File: config.mk
export PLATFORM = ihp-sg13g2
export DESIGN_NAME = adc_sequencer
export DESIGN_NICKNAME = d
export VERILOG_FILES = /design/src/rtl/adc_sequencer.sv
export SDC_FILE = /design/constraint.sdc
export NUM_CORES = 1
export LEC_CHECK = 0
export ABC_AREA = 1
export BUFFER_PORTS_ARGS = -buffer_cell sg13g2_buf_1
export CORE_AREA = 18 18 106 100
export DETAILED_ROUTE_END_ITERATION = 12
export DIE_AREA = 0 0 124 118
export GPL_TIMING_DRIVEN = 0
export PLACE_DENSITY = 0.87
export SYNTH_ARGS = -nofsm -noshare
export SYNTH_HDL_FRONTEND = slang
export SYNTH_SLANG_ARGS = --single-unit
export TNS_END_PERCENT = 5
File: constraint.sdc
create_clock -name clk -period 1.5 [get_ports clk]
set_input_delay 0 -clock clk [delete_from_list [all_inputs] [get_ports clk]]
set_output_delay 0 -clock clk [all_outputs]
set_load 0.01 [all_outputs]
File: src/rtl/adc_sequencer.sv
// adc_sequencer: convStart/busy/rd_cs handshake sequencer for the PMIC feedback ADC with timeout and overrun flags.
// Optional ADC_SEQ_AVG_EN: average four good conversions before updating sample.
module adc_sequencer #(
  parameter int PERIOD     = 64,
  parameter int CONV_PULSE = 2,
  parameter int RD_CYCLES  = 2,
  parameter int TIMEOUT    = 255
) (
  input  logic       clk,
  input  logic       reset,
  input  logic       enable,
  input  logic       fault_clr,
  input  logic       busy,
  input  logic [7:0] adcVoltage,
  output logic       convStart,
  output logic       rd_cs,
  output logic [7:0] sample,
  output logic       sample_valid,
  output logic       fault,
  output logic       overrun
);
  typedef enum logic [2:0] {IDLE, START, WAIT_RISE, WAIT_FALL, READ, DONE} state_t;
  localparam logic [15:0] PERIOD_LAST = 16'(PERIOD - 1);
  localparam logic [7:0]  CONV_LAST   = 8'(CONV_PULSE - 1);
  localparam logic [7:0]  RD_LAST     = 8'(RD_CYCLES - 1);
  localparam logic [7:0]  TO_LAST     = 8'(TIMEOUT - 1);
  state_t      state, stateNext;
  logic        busyMeta, busyS;
  logic [15:0] periodCnt;
  logic [7:0]  phaseCnt;
  logic        tick, timeout, convDone;
  assign tick = enable && periodCnt == '0;
  // phaseCnt restarts on every state change, so it times pulse widths and busy waits alike
  always_comb begin
    stateNext = state;
    timeout   = 1'b0;
    convDone  = 1'b0;
    case (state)
      IDLE:      stateNext = tick ? START : IDLE;
      START:     stateNext = phaseCnt == CONV_LAST ? WAIT_RISE : START;
      WAIT_RISE: begin
        timeout   = !busyS && phaseCnt == TO_LAST;
        stateNext = busyS ? WAIT_FALL : timeout ? IDLE : WAIT_RISE;
      end
      WAIT_FALL: begin
        timeout   = busyS && phaseCnt == TO_LAST;
        stateNext = !busyS ? READ : timeout ? IDLE : WAIT_FALL;
      end
      READ: begin
        convDone  = phaseCnt == RD_LAST;
        stateNext = convDone ? DONE : READ;
      end
      default:   stateNext = IDLE;
    endcase
    if (!enable) begin
      stateNext = IDLE;
      timeout   = 1'b0;
      convDone  = 1'b0;
    end
  end
  always_ff @(posedge clk or negedge reset) begin
    if (!reset) begin
      busyMeta  <= 1'b0;
      busyS     <= 1'b0;
      periodCnt <= '0;
      state     <= IDLE;
      phaseCnt  <= '0;
      convStart <= 1'b1;
      rd_cs     <= 1'b1;
      fault     <= 1'b0;
      overrun   <= 1'b0;
    end else begin
      busyMeta  <= busy;
      busyS     <= busyMeta;
      periodCnt <= !enable ? '0 : tick ? PERIOD_LAST : periodCnt - 1'b1;
      state     <= stateNext;
      phaseCnt  <= stateNext == state ? phaseCnt + 1'b1 : '0;
      convStart <= stateNext != START;
      rd_cs     <= stateNext != READ;
      fault     <= timeout | (fault & !fault_clr);
      overrun   <= (tick && state != IDLE) | (overrun & !fault_clr);
    end
  end
`ifdef ADC_SEQ_AVG_EN
  logic [9:0] acc, accSum;
  logic [1:0] avgCnt;
  assign accSum = acc + 10'(adcVoltage);
  always_ff @(posedge clk or negedge reset) begin
    if (!reset) begin
      acc          <= '0;
      avgCnt       <= '0;
      sample       <= '0;
      sample_valid <= 1'b0;
    end else begin
      sample_valid <= convDone && avgCnt == 2'd3;
      if (timeout || !enable) begin
        acc    <= '0;
        avgCnt <= '0;
      end else if (convDone) begin
        acc    <= avgCnt == 2'd3 ? '0 : accSum;
        avgCnt <= avgCnt + 2'd1;
        if (avgCnt == 2'd3) sample <= accSum[9:2];
      end
    end
  end
`else
  always_ff @(posedge clk or negedge reset) begin
    if (!reset) begin
      sample       <= '0;
      sample_valid <= 1'b0;
    end else begin
      sample_valid <= convDone;
      if (convDone) sample <= adcVoltage;
    end
  end
`endif
endmodule

==> flow_metrics.env, run 1 <==
export IMPL_outcome="complete, but fails checks"
export IMPL_violations="negative setup slack"
export IMPL_tap_cells=0
export IMPL_coreArea_um2=6930
export IMPL_grt_max_degree=9
export IMPL_drv_fanout=0
export IMPL_insertion_delay_ns=0.23
export IMPL_final_cell_mix="buf_1 (81), dfrbpq_1 (40), inv_1 (31)"
export IMPL_pin_count=26
export IMPL_synth_nets=208
export IMPL_fin_ws_ns=-0.246
export IMPL_cts_sinks=42
export IMPL_maxSlewViolCount=0
export IMPL_post_route_cells_drive_above_1_share_pct=19.4
export IMPL_drtAntennaViolNets=0
export IMPL_relSlewSlack_pct=90.5
export IMPL_yosys_warnings=1
export IMPL_synth_top_area_share_pct=60.2
export IMPL_fmax_ghz=0.573
export IMPL_critPathKind="flop to flop"
export IMPL_min_path_type="input pin to asynchronous set/reset pin"
export IMPL_crit_chain="nor2_2 > nand3_1 > nor3_2 > nand3_1 > nor3_2 > buf_1 > buf_1 > buf_1 > buf_1 > buf_1 > buf_1 > buf_1 > buf_1 > buf_2 > nand2_2 > nand2_1 > a21oi_1"
export IMPL_drt_wl_total_um=7890
export IMPL_fin_crit_sh_pct=116
export IMPL_slowest_delay_ns=0.20
export IMPL_power_total_mw=3.03
export IMPL_layout_commonest_cell="buf_1"
export IMPL_hold_violations=0
export IMPL_cap_viol_max_count=0
export IMPL_period_needed_ns=1.75
export IMPL_pwr_density_cell_nw_per_um2=644
export IMPL_endpoint_kind="flop"
export IMPL_nets=329
export IMPL_rsz0062_at_grt="true"
export IMPL_vdd_drop_max_mv=6.24
export IMPL_setup_violations=26
export IMPL_clockBufferDepth=2
export IMPL_r2r_slack_ns=-0.25
export IMPL_n_antenna_cell=0
export IMPL_path_buf_inv=9
export IMPL_syn_to_final_growth_pct=37.6
export IMPL_cts_htree_levels=3
export IMPL_via_count=1872
export IMPL_cpLargestDelayFamily="simple AND/OR/NAND/NOR gates"
export IMPL_clk_pin_slew_ns=0.05
export IMPL_synth_top_area_cell="dfrbpq_1"
export IMPL_dieArea_um2=14600
export IMPL_worst_pin_slew_ns=0.239
export IMPL_crit_required_ns=1.62
export IMPL_ys_types=22
export IMPL_syn_inst=195
export IMPL_initial_core_util_pct=49.3
export IMPL_cp_max_fo=2
export IMPL_chipWidth_um=124
export IMPL_antenna_found_initial=0
export IMPL_drtPass1Iterations=4
export IMPL_grt_pass1_vias=1940
export IMPL_arrival_ns=1.86
export IMPL_grt_overflow_total=0
export IMPL_cts_tree="done"
export IMPL_worst_setup_path_start_kind="flop"
export IMPL_rows=21
export IMPL_synth_avg_cell_area_um2=17.5
export IMPL_clock_skew_ns=0.00790
export IMPL_worst_path_most_repeated_cell="buf_1"
export IMPL_ys_seq_area_share_pct=60.2
export IMPL_p_leak_nw=174
export IMPL_fin_tns_setup_ns=-4.45
export IMPL_hpwl_um=3870
export IMPL_port_buffers=24
export IMPL_grt_pass1_wl_um=12900
export IMPL_syn_area_um2=3420
export IMPL_drt_iter0_markers=119
export IMPL_grt_usage_pct=8.04
export IMPL_viasPerCell=5.85
export IMPL_place_congestion=0.502
export IMPL_routedWlPerCell_um=24.7
export IMPL_root_buffer="buf_4"
export IMPL_drc=0
export IMPL_cp_slowest_cell="dfrbpq_2"
export IMPL_instances_no_fill=320
export IMPL_ys_seq_elements=42
export IMPL_dp_cells=229
export IMPL_cts_buffers=9
export IMPL_synthTopCellsByArea="dfrbpq_1 (60%), nand2_1 (5.9%), inv_1 (4.6%), mux2_1 (4.2%), a21oi_1 (4.0%)"
export IMPL_die_h_um=118
## registers in the layout, indices dropped and copies added (netlist names)
name / flops
periodCnt: 16
phaseCnt: 8
sample: 8
state: 3
busyMeta: 1
busyS: 1
convStart: 1
fault: 1
overrun: 1
rd_cs: 1
sample_valid: 1
## cell usage after synthesis (all sizes together)
cell type	count
a21oi	16
and3	2
buf	2
dfrbpq	42
inv	29
mux2	8
nand2	30
nand2b	3
nand3	8
nand3b	2
nor2	19
nor2b	3
nor3	15
nor4	1
o21ai	7
xnor2	7
xor2	1
## area by class of cell
| type | instances | area [um^2] |
|---|---|---|
| buffer | 2 | 16.3 |
| inverter | 29 | 165 |
| sequential | 42 | 2060 |
| clock inverter | 6 | 32.7 |
| multi-input combinational | 122 | 1310 |
| clock buffer | 9 | 131 |
| timing repair buffer | 110 | 992 |
| fill | 299 | 2230 |
## worst paths after layout
path	from	to	cells after the start
hold / removal	reset	phaseCnt[4]$_DFF_PN0_	2
setup reg to reg	periodCnt[1]$_DFF_PN0_	periodCnt[12]$_DFF_PN0_	17
min in group clk	enable	phaseCnt[3]$_DFF_PN0_	4
setup / recovery	periodCnt[1]$_DFF_PN0_	periodCnt[12]$_DFF_PN0_	17
max in group asynchronous	reset	sample[0]$_DFFE_PN0P_	4
hold reg to reg	busyMeta$_DFF_PN0_	busyS$_DFF_PN0_	0
## timing repair
item	CTS	global route
resized for setup	21	29
gates cloned	0	0
endpoints found under the setup margin	22	33
pin swaps	14	12
hold buffers	13	0
setup buffers	75	3
endpoints found under the hold margin	15	0
## kinds of logic (layout without fill, tap and decap cells)
kind of cell              count (synthesis)  count (layout)  synth area share, %
buffers and inverters                    31             156                 5.09
AOI/OAI and AO/OA                        23              23                 6.26
DFF                                      42              42                 60.2
and+or+nand+nor                          83              83                 20.8
xor gates and xnor gates                  8               8                 3.40
muxes                                     8               8                 4.24
## routing by layer
layer   GRT usage [%]  up-vias  wire (um)
Metal5              0        -          0
Metal4           1.62        0        586
Metal3           9.87       78       2800
Metal2           22.7      889       4500
Metal1              -      905          -
## where the power goes
group          total [mW]  internal, mW  switching, mW
Clock               0.516         0.233          0.283
Combinational       0.686         0.325          0.361
Sequential           1.83          1.75         0.0828
## through the flow
stage | util, % | hold WS, ns | cell area [um^2] | setup slack, ns
CTS | 66.8 | 0.0928 | 4640 | -0.232
global route | 67.9 | 0.0856 | 4710 | -0.371
floorplan | - | 0.0322 | 3420 | -0.0961
detailed placement | 52.9 | 0.0852 | 3670 | -0.527
global placement | 51.8 | 0.0854 | 3590 | -0.379
finish | 67.9 | 0.0996 | 4710 | -0.246
(Power assumes the default switching activity.)
==> inputs of run 2 (changes only) <==
- CORE_AREA: 18 18 106 100 -> 18 18 124 116
- DIE_AREA: 0 0 124 118 -> 0 0 142 134
- PLACE_DENSITY: 0.87 -> 0.67
- clock period: 1.5 -> 1.4 ns (I/O delays scaled with it)
==> run 2 against run 1 <==
  * The flow still finishes with violations (negative setup slack)
  * Final cell count decreased by 15%
  * Clock power about the same
  * Power is 0.59% lower
  * Clock skew decreased by 0.0035 ns
  * Critical path depth fell by 5
  * Sequential power grew 7%
  * First-iteration DRC count down 47%
  * Critical endpoint is now phaseCnt[4]$_DFF_PN0_
  * Largest power group unchanged
  * Highest routed layer unchanged
==> flow_metrics.env, run 2 (same netlist as run 1, synthesis figures left out) <==
export IMPL_outcome="complete, but fails checks"
export IMPL_violations="negative setup slack"
export IMPL_chipWidth_um=142
export IMPL_coreArea_um2=9980
export IMPL_place_congestion=0.496
export IMPL_drtPass1Iterations=4
export IMPL_period_needed_ns=1.58
export IMPL_cp_max_fo=8
export IMPL_root_buffer="buf_4"
export IMPL_cts_buffers=9
export IMPL_min_path_type="input pin to asynchronous set/reset pin"
export IMPL_r2r_cells=12
export IMPL_r2r_end="phaseCnt[4]$_DFF_PN0_"
export IMPL_via_count=1481
export IMPL_hpwl_um=3950
export IMPL_top_register="periodCnt"
export IMPL_drv_fanout=0
export IMPL_final_fill_count=600
export IMPL_dieArea_um2=19000
export IMPL_switching_share_pct=21.5
export IMPL_endpoint_kind="flop"
export IMPL_maxSlewViolCount=0
export IMPL_die_h_um=134
export IMPL_final_cell_mix="buf_1 (48), dfrbpq_1 (40), inv_1 (34)"
export IMPL_rows=25
export IMPL_insertion_delay_ns=0.23
export IMPL_grt_pass1_wl_um=9400
export IMPL_cts_sinks=42
export IMPL_intPower_mw=2.36
export IMPL_crit_required_ns=1.49
export IMPL_clock_skew_ns=0.00438
export IMPL_dp_cells=230
export IMPL_multiInputGateArea_um2=1280
export IMPL_fmax_ghz=0.634
export IMPL_cts_tree="done"
export IMPL_layout_commonest_cell="buf_1"
export IMPL_largest_reg_flops=16
export IMPL_rsz0062_at_grt="true"
export IMPL_port_buffers=24
export IMPL_grt_usage_pct=4.49
export IMPL_pin_count=26
export IMPL_fin_crit_sh_pct=113
export IMPL_p_seq_share_pct=64.7
export IMPL_worst_pin_slew_ns=0.233
export IMPL_vdd_drop_max_mv=10.1
export IMPL_clockBufferDepth=2
export IMPL_switchingPower_uw=647
export IMPL_initial_core_util_pct=34.3
export IMPL_grt_pass1_vias=1596
export IMPL_arrival_ns=1.67
export IMPL_post_route_cells_drive_above_1_share_pct=14.3
export IMPL_seq_area_um2=2060
export IMPL_syn_to_final_growth_pct=25.4
export IMPL_clkPwrFrac_pct=17.2
export IMPL_pwr_density_cell_nw_per_um2=702
export IMPL_critPathKind="flop to flop"
export IMPL_relSlewSlack_pct=90.7
export IMPL_instances_no_fill=273
export IMPL_routedWlPerCell_um=21.0
export IMPL_rr_startpoint="periodCnt[0]$_DFF_PN0_"
export IMPL_grt_overflow_total=0
export IMPL_n_antenna_cell=0
export IMPL_cap_viol_max_count=0
export IMPL_clk_pin_slew_ns=0.05
export IMPL_viasPerCell=5.42
export IMPL_drt_wl_total_um=5730
export IMPL_fin_ws_ns=-0.178
export IMPL_cts_htree_levels=3
export IMPL_drc=0
export IMPL_whs_ns=0.0838
export IMPL_top_regs="periodCnt (16), phaseCnt (8), sample (8)"
export IMPL_drtAntennaViolNets=0
export IMPL_worst_setup_path_start_kind="flop"
export IMPL_antenna_found_initial=0
export IMPL_r2r_slack_ns=-0.18
export IMPL_grt_max_degree=9
export IMPL_fin_tns_setup_ns=-2.29
export IMPL_tap_cells=0
export IMPL_power_share_combinational_pct=18.1
export IMPL_hold_violations=0
export IMPL_drt_iter0_markers=63
export IMPL_nets=282
export IMPL_setup_violations=19
export IMPL_p_leak_nw=379
-- run 2: cell count changes in the layout (fill, tap and decap cells not counted), sizes merged --
| cell | change |
|---|---|
| dlygate4sd3 | -1 |
| buf | -46 |
-- run 2: critical path, cell delays in order, from the launching register on --
cell and delay (ns):
dfrbpq_2 0.19, nor2_2 0.07, nand3_1 0.12, nor3_2 0.11
nand3_1 0.13, nor3_2 0.11, nand3_1 0.14, nor3_2 0.12
nand3_1 0.11, nand2_2 0.07, a21oi_2 0.07, buf_8 0.10
nor3_1 0.10
-- run 2: area by class of cell --
type / count / share of cell area, %
clock buffer: 9 / 3.05
inverter: 29 / 3.72
multi-input combinational: 122 / 29.8
clock inverter: 6 / 0.762
sequential: 42 / 48.1
timing repair buffer: 63 / 14.2
buffer: 2 / 0.381
-- run 2: worst max-delay path by stage --
| stage | start | slack, ns | cells after the start | end |
|---|---|---|---|---|
| 5_1_grt | periodCnt[0]$_DFF_PN0_ | -0.35 | 12 | phaseCnt[4]$_DFF_PN0_ |
| 3_5_place_dp | periodCnt[0]$_DFF_PN0_ | -0.57 | 11 | phaseCnt[1]$_DFF_PN0_ |
| 4_1_cts | periodCnt[0]$_DFF_PN0_ | -0.28 | 12 | phaseCnt[2]$_DFF_PN0_ |
| 2_1_floorplan | periodCnt[1]$_DFF_PN0_ | -0.20 | 11 | phaseCnt[1]$_DFF_PN0_ |
| 3_3_place_gp | periodCnt[0]$_DFF_PN0_ | -0.49 | 11 | phaseCnt[5]$_DFF_PN0_ |
| 6_report | periodCnt[0]$_DFF_PN0_ | -0.18 | 12 | phaseCnt[4]$_DFF_PN0_ |
-- run 2: power by group through the flow --
stage / registers (mW) / logic (mW) / clock network, mW
global placement: 1.96 / 0.392 / 0
detailed placement: 1.96 / 0.407 / 0
CTS: 1.95 / 0.514 / 0.531
global route: 1.96 / 0.612 / 0.584
finish: 1.95 / 0.545 / 0.519
floorplan: 1.95 / 0.300 / 0
-- run 2: metal layers --
layer / vias to the layer above / routed length [um] / GRT usage [%]
Metal5: - / 0 / 0
Metal2: 650 / 3170 / 11.1
Metal4: 0 / 107 / 0.196
Metal1: 812 / - / -
Metal3: 19 / 2450 / 7.15
-- run 2: timing repair --
action / 4_1_cts / 5_1_grt
resized for setup: 12 / 12
hold buffers: 12 / 0
endpoints found under the hold margin: 14 / 0
pin swaps: 9 / 6
cloned: 0 / 0
setup buffers: 15 / 2
endpoints found under the setup margin: 22 / 30
-- run 2: metrics by stage --
step                      setup slack (ns)  cell area [um^2]  total power, mW  utilization [%]
final                               -0.178              4290             3.01             43.0
after global routing                -0.354              4290             3.16             43.0
after CTS                           -0.278              4210             2.99             42.2
after detailed placement            -0.571              3670             2.37             36.8
after global placement              -0.490              3590             2.35             36.0
after floorplan                     -0.196              3420             2.25                -
==> inputs of run 3 (changes only) <==
- CORE_AREA: 18 18 124 116 -> 18 18 106 100
- DIE_AREA: 0 0 142 134 -> 0 0 124 118
- PLACE_DENSITY: 0.67 -> 0.76
==> run 3 against run 2 <==
  * The flow still finishes with violations (negative setup slack)
  * Fmax decreased by 0.88%
  * Utilization increased by 20 points
  * Power increased by 2.2%
  * Sequential share of layout area decreased by 1.2 points
  * Register-to-register slack about the same
  * Design area increased by 2.6%
  * Critical path depth unchanged
  * Via count increased by 6.1%
  * Global-route usage increased by 1.7 points
  * Die area decreased by 23%
  * Wire length increased by 10%
  * Flip-flop and latch count unchanged
  * Critical endpoint is now phaseCnt[6]$_DFF_PN0_
==> flow_metrics.env, run 3 (same netlist as run 1, synthesis figures left out) <==
export IMPL_outcome="complete, but fails checks"
export IMPL_violations="negative setup slack"
export IMPL_crit_chain="nor2_2 > nand3_1 > nor3_2 > nand3_1 > nor3_2 > nand3_1 > nor3_2 > nand3_1 > nand2_2 > a21oi_2 > buf_8 > nor3_2"
export IMPL_cp_max_fo=7
export IMPL_whs_ns=0.0249
export IMPL_drt_wl_total_um=6310
export IMPL_viasPerCell=5.51
export IMPL_critPathKind="flop to flop"
export IMPL_fmax_ghz=0.628
export IMPL_rows=21
export IMPL_rsz0062_at_grt="true"
export IMPL_routedWlPerCell_um=22.1
export IMPL_final_cell_mix="buf_1 (59), dfrbpq_1 (40), inv_1 (34)"
export IMPL_chipWidth_um=124
export IMPL_period_needed_ns=1.59
export IMPL_cp_slowest_cell="dfrbpq_2"
export IMPL_dr_wl_metal4_um=110
export IMPL_drc=0
export IMPL_largest_reg_flops=16
export IMPL_r2r_slack_ns=-0.19
export IMPL_nets=294
export IMPL_r2r_cells=12
export IMPL_insertion_delay_ns=0.22
export IMPL_drtPass1Iterations=4
export IMPL_syn_to_final_growth_pct=28.6
export IMPL_grt_max_degree=9
export IMPL_post_route_cells_drive_above_1_share_pct=14.4
export IMPL_top_register="periodCnt"
export IMPL_hold_violations=0
export IMPL_cts_buffers=9
export IMPL_grt_pass1_vias=1648
export IMPL_slowest_delay_ns=0.19
export IMPL_hold_path_cell_count=3
export IMPL_hp_start="enable"
export IMPL_path_depth=12
export IMPL_n_antenna_cell=0
export IMPL_maxSlewViolCount=0
export IMPL_wl_metal3_um=2510
export IMPL_root_buffer="buf_4"
export IMPL_layout_commonest_cell="buf_1"
export IMPL_hpwl_um=4110
export IMPL_antenna_found_initial=0
export IMPL_fin_crit_sh_pct=114
export IMPL_vdd_drop_max_mv=8.75
export IMPL_pin_count=26
export IMPL_rr_startpoint="periodCnt[1]$_DFF_PN0_"
export IMPL_multiInputGateArea_um2=1290
export IMPL_via_count=1571
export IMPL_min_path_type="input pin to flop"
export IMPL_power_total_mw=3.08
export IMPL_metal2_length_um=3680
export IMPL_cts_tree="done"
export IMPL_die_h_um=118
export IMPL_endpoint_kind="flop"
export IMPL_pwr_density_cell_nw_per_um2=700
export IMPL_fin_tns_setup_ns=-2.73
export IMPL_port_buffers=24
export IMPL_seq_area_um2=2060
export IMPL_tap_cells=0
export IMPL_place_congestion=0.503
export IMPL_p_leak_nw=185
export IMPL_worst_setup_path_start_kind="flop"
export IMPL_cap_viol_max_count=0
export IMPL_worst_pin_slew_ns=0.239
export IMPL_clockBufferDepth=2
export IMPL_dieArea_um2=14600
export IMPL_relSlewSlack_pct=90.5
export IMPL_clock_skew_ns=0.00335
export IMPL_cts_sinks=42
export IMPL_drv_fanout=0
export IMPL_final_fill_count=341
export IMPL_drtAntennaViolNets=0
export IMPL_grt_overflow_total=0
export IMPL_fin_ws_ns=-0.192
export IMPL_crit_required_ns=1.49
export IMPL_path_buf_inv=1
export IMPL_top_regs="periodCnt (16), phaseCnt (8), sample (8)"
export IMPL_grt_pass1_wl_um=10200
export IMPL_r2r_end="phaseCnt[6]$_DFF_PN0_"
export IMPL_grt_usage_pct=6.22
export IMPL_drt_iter0_markers=73
export IMPL_worstHoldEndpoint="state[1]$_DFF_PN0_"
export IMPL_initial_core_util_pct=49.3
export IMPL_setup_violations=20
export IMPL_cpLargestDelayFamily="simple AND/OR/NAND/NOR gates"
export IMPL_clk_pin_slew_ns=0.04
export IMPL_coreArea_um2=6930
export IMPL_arrival_ns=1.68
export IMPL_final_util_pct=63.4
export IMPL_cts_htree_levels=3
run 3: worst max-delay path by stage:
stage | start | end | slack, ns
2_1_floorplan | periodCnt[1]$_DFF_PN0_ | phaseCnt[1]$_DFF_PN0_ | -0.20
3_3_place_gp | periodCnt[0]$_DFF_PN0_ | phaseCnt[6]$_DFF_PN0_ | -0.45
3_5_place_dp | periodCnt[0]$_DFF_PN0_ | phaseCnt[6]$_DFF_PN0_ | -0.59
4_1_cts | periodCnt[0]$_DFF_PN0_ | phaseCnt[0]$_DFF_PN0_ | -0.32
5_1_grt | periodCnt[1]$_DFF_PN0_ | phaseCnt[6]$_DFF_PN0_ | -0.34
6_report | periodCnt[1]$_DFF_PN0_ | phaseCnt[6]$_DFF_PN0_ | -0.19
run 3: metal layers:
layer / part of all wire [%] / track usage, %
Metal2: 58 / 17.1
Metal3: 40 / 8.79
Metal4: 1.7 / 0.0972
Metal5: 0 / 0
run 3: cell type report:
cell class                 count  share of cell area (%)
clock buffer                   9                    2.97
sequential                    42                    46.9
inverter                      29                    3.63
clock inverter                 6                   0.743
buffer                         2                   0.371
multi-input combinational    122                    29.2
timing repair buffer          75                    16.2
run 3: where the power goes:
part / switching (mW) / internal, mW
Sequential: 0.0780 / 1.87
Clock: 0.266 / 0.249
Combinational: 0.331 / 0.284
run 3: tightest hold or removal path, stage by stage:
cell and delay, ns:
buf_2 0.10, nand2_1 0.08, inv_1 0.03
run 3: stage by stage:
| step | worst slack, ns | instance area (um^2) | cells |
|---|---|---|---|
| finish | -0.192 | 4400 | 285 |
| global route | -0.340 | 4400 | 285 |
| CTS | -0.320 | 4300 | 281 |
| detailed placement | -0.591 | 3660 | 228 |
| global placement | -0.445 | 3590 | 219 |
| floorplan | -0.196 | 3420 | 195 |
run 3: repair_timing:
| action | in CTS | in global routing |
|---|---|---|
| hold buffers | 12 | 0 |
| pin swaps | 16 | 10 |
| endpoints found under the setup margin | 23 | 25 |
| resized for setup | 19 | 9 |
| endpoints found under the hold margin | 12 | 0 |
| setup buffers | 26 | 7 |
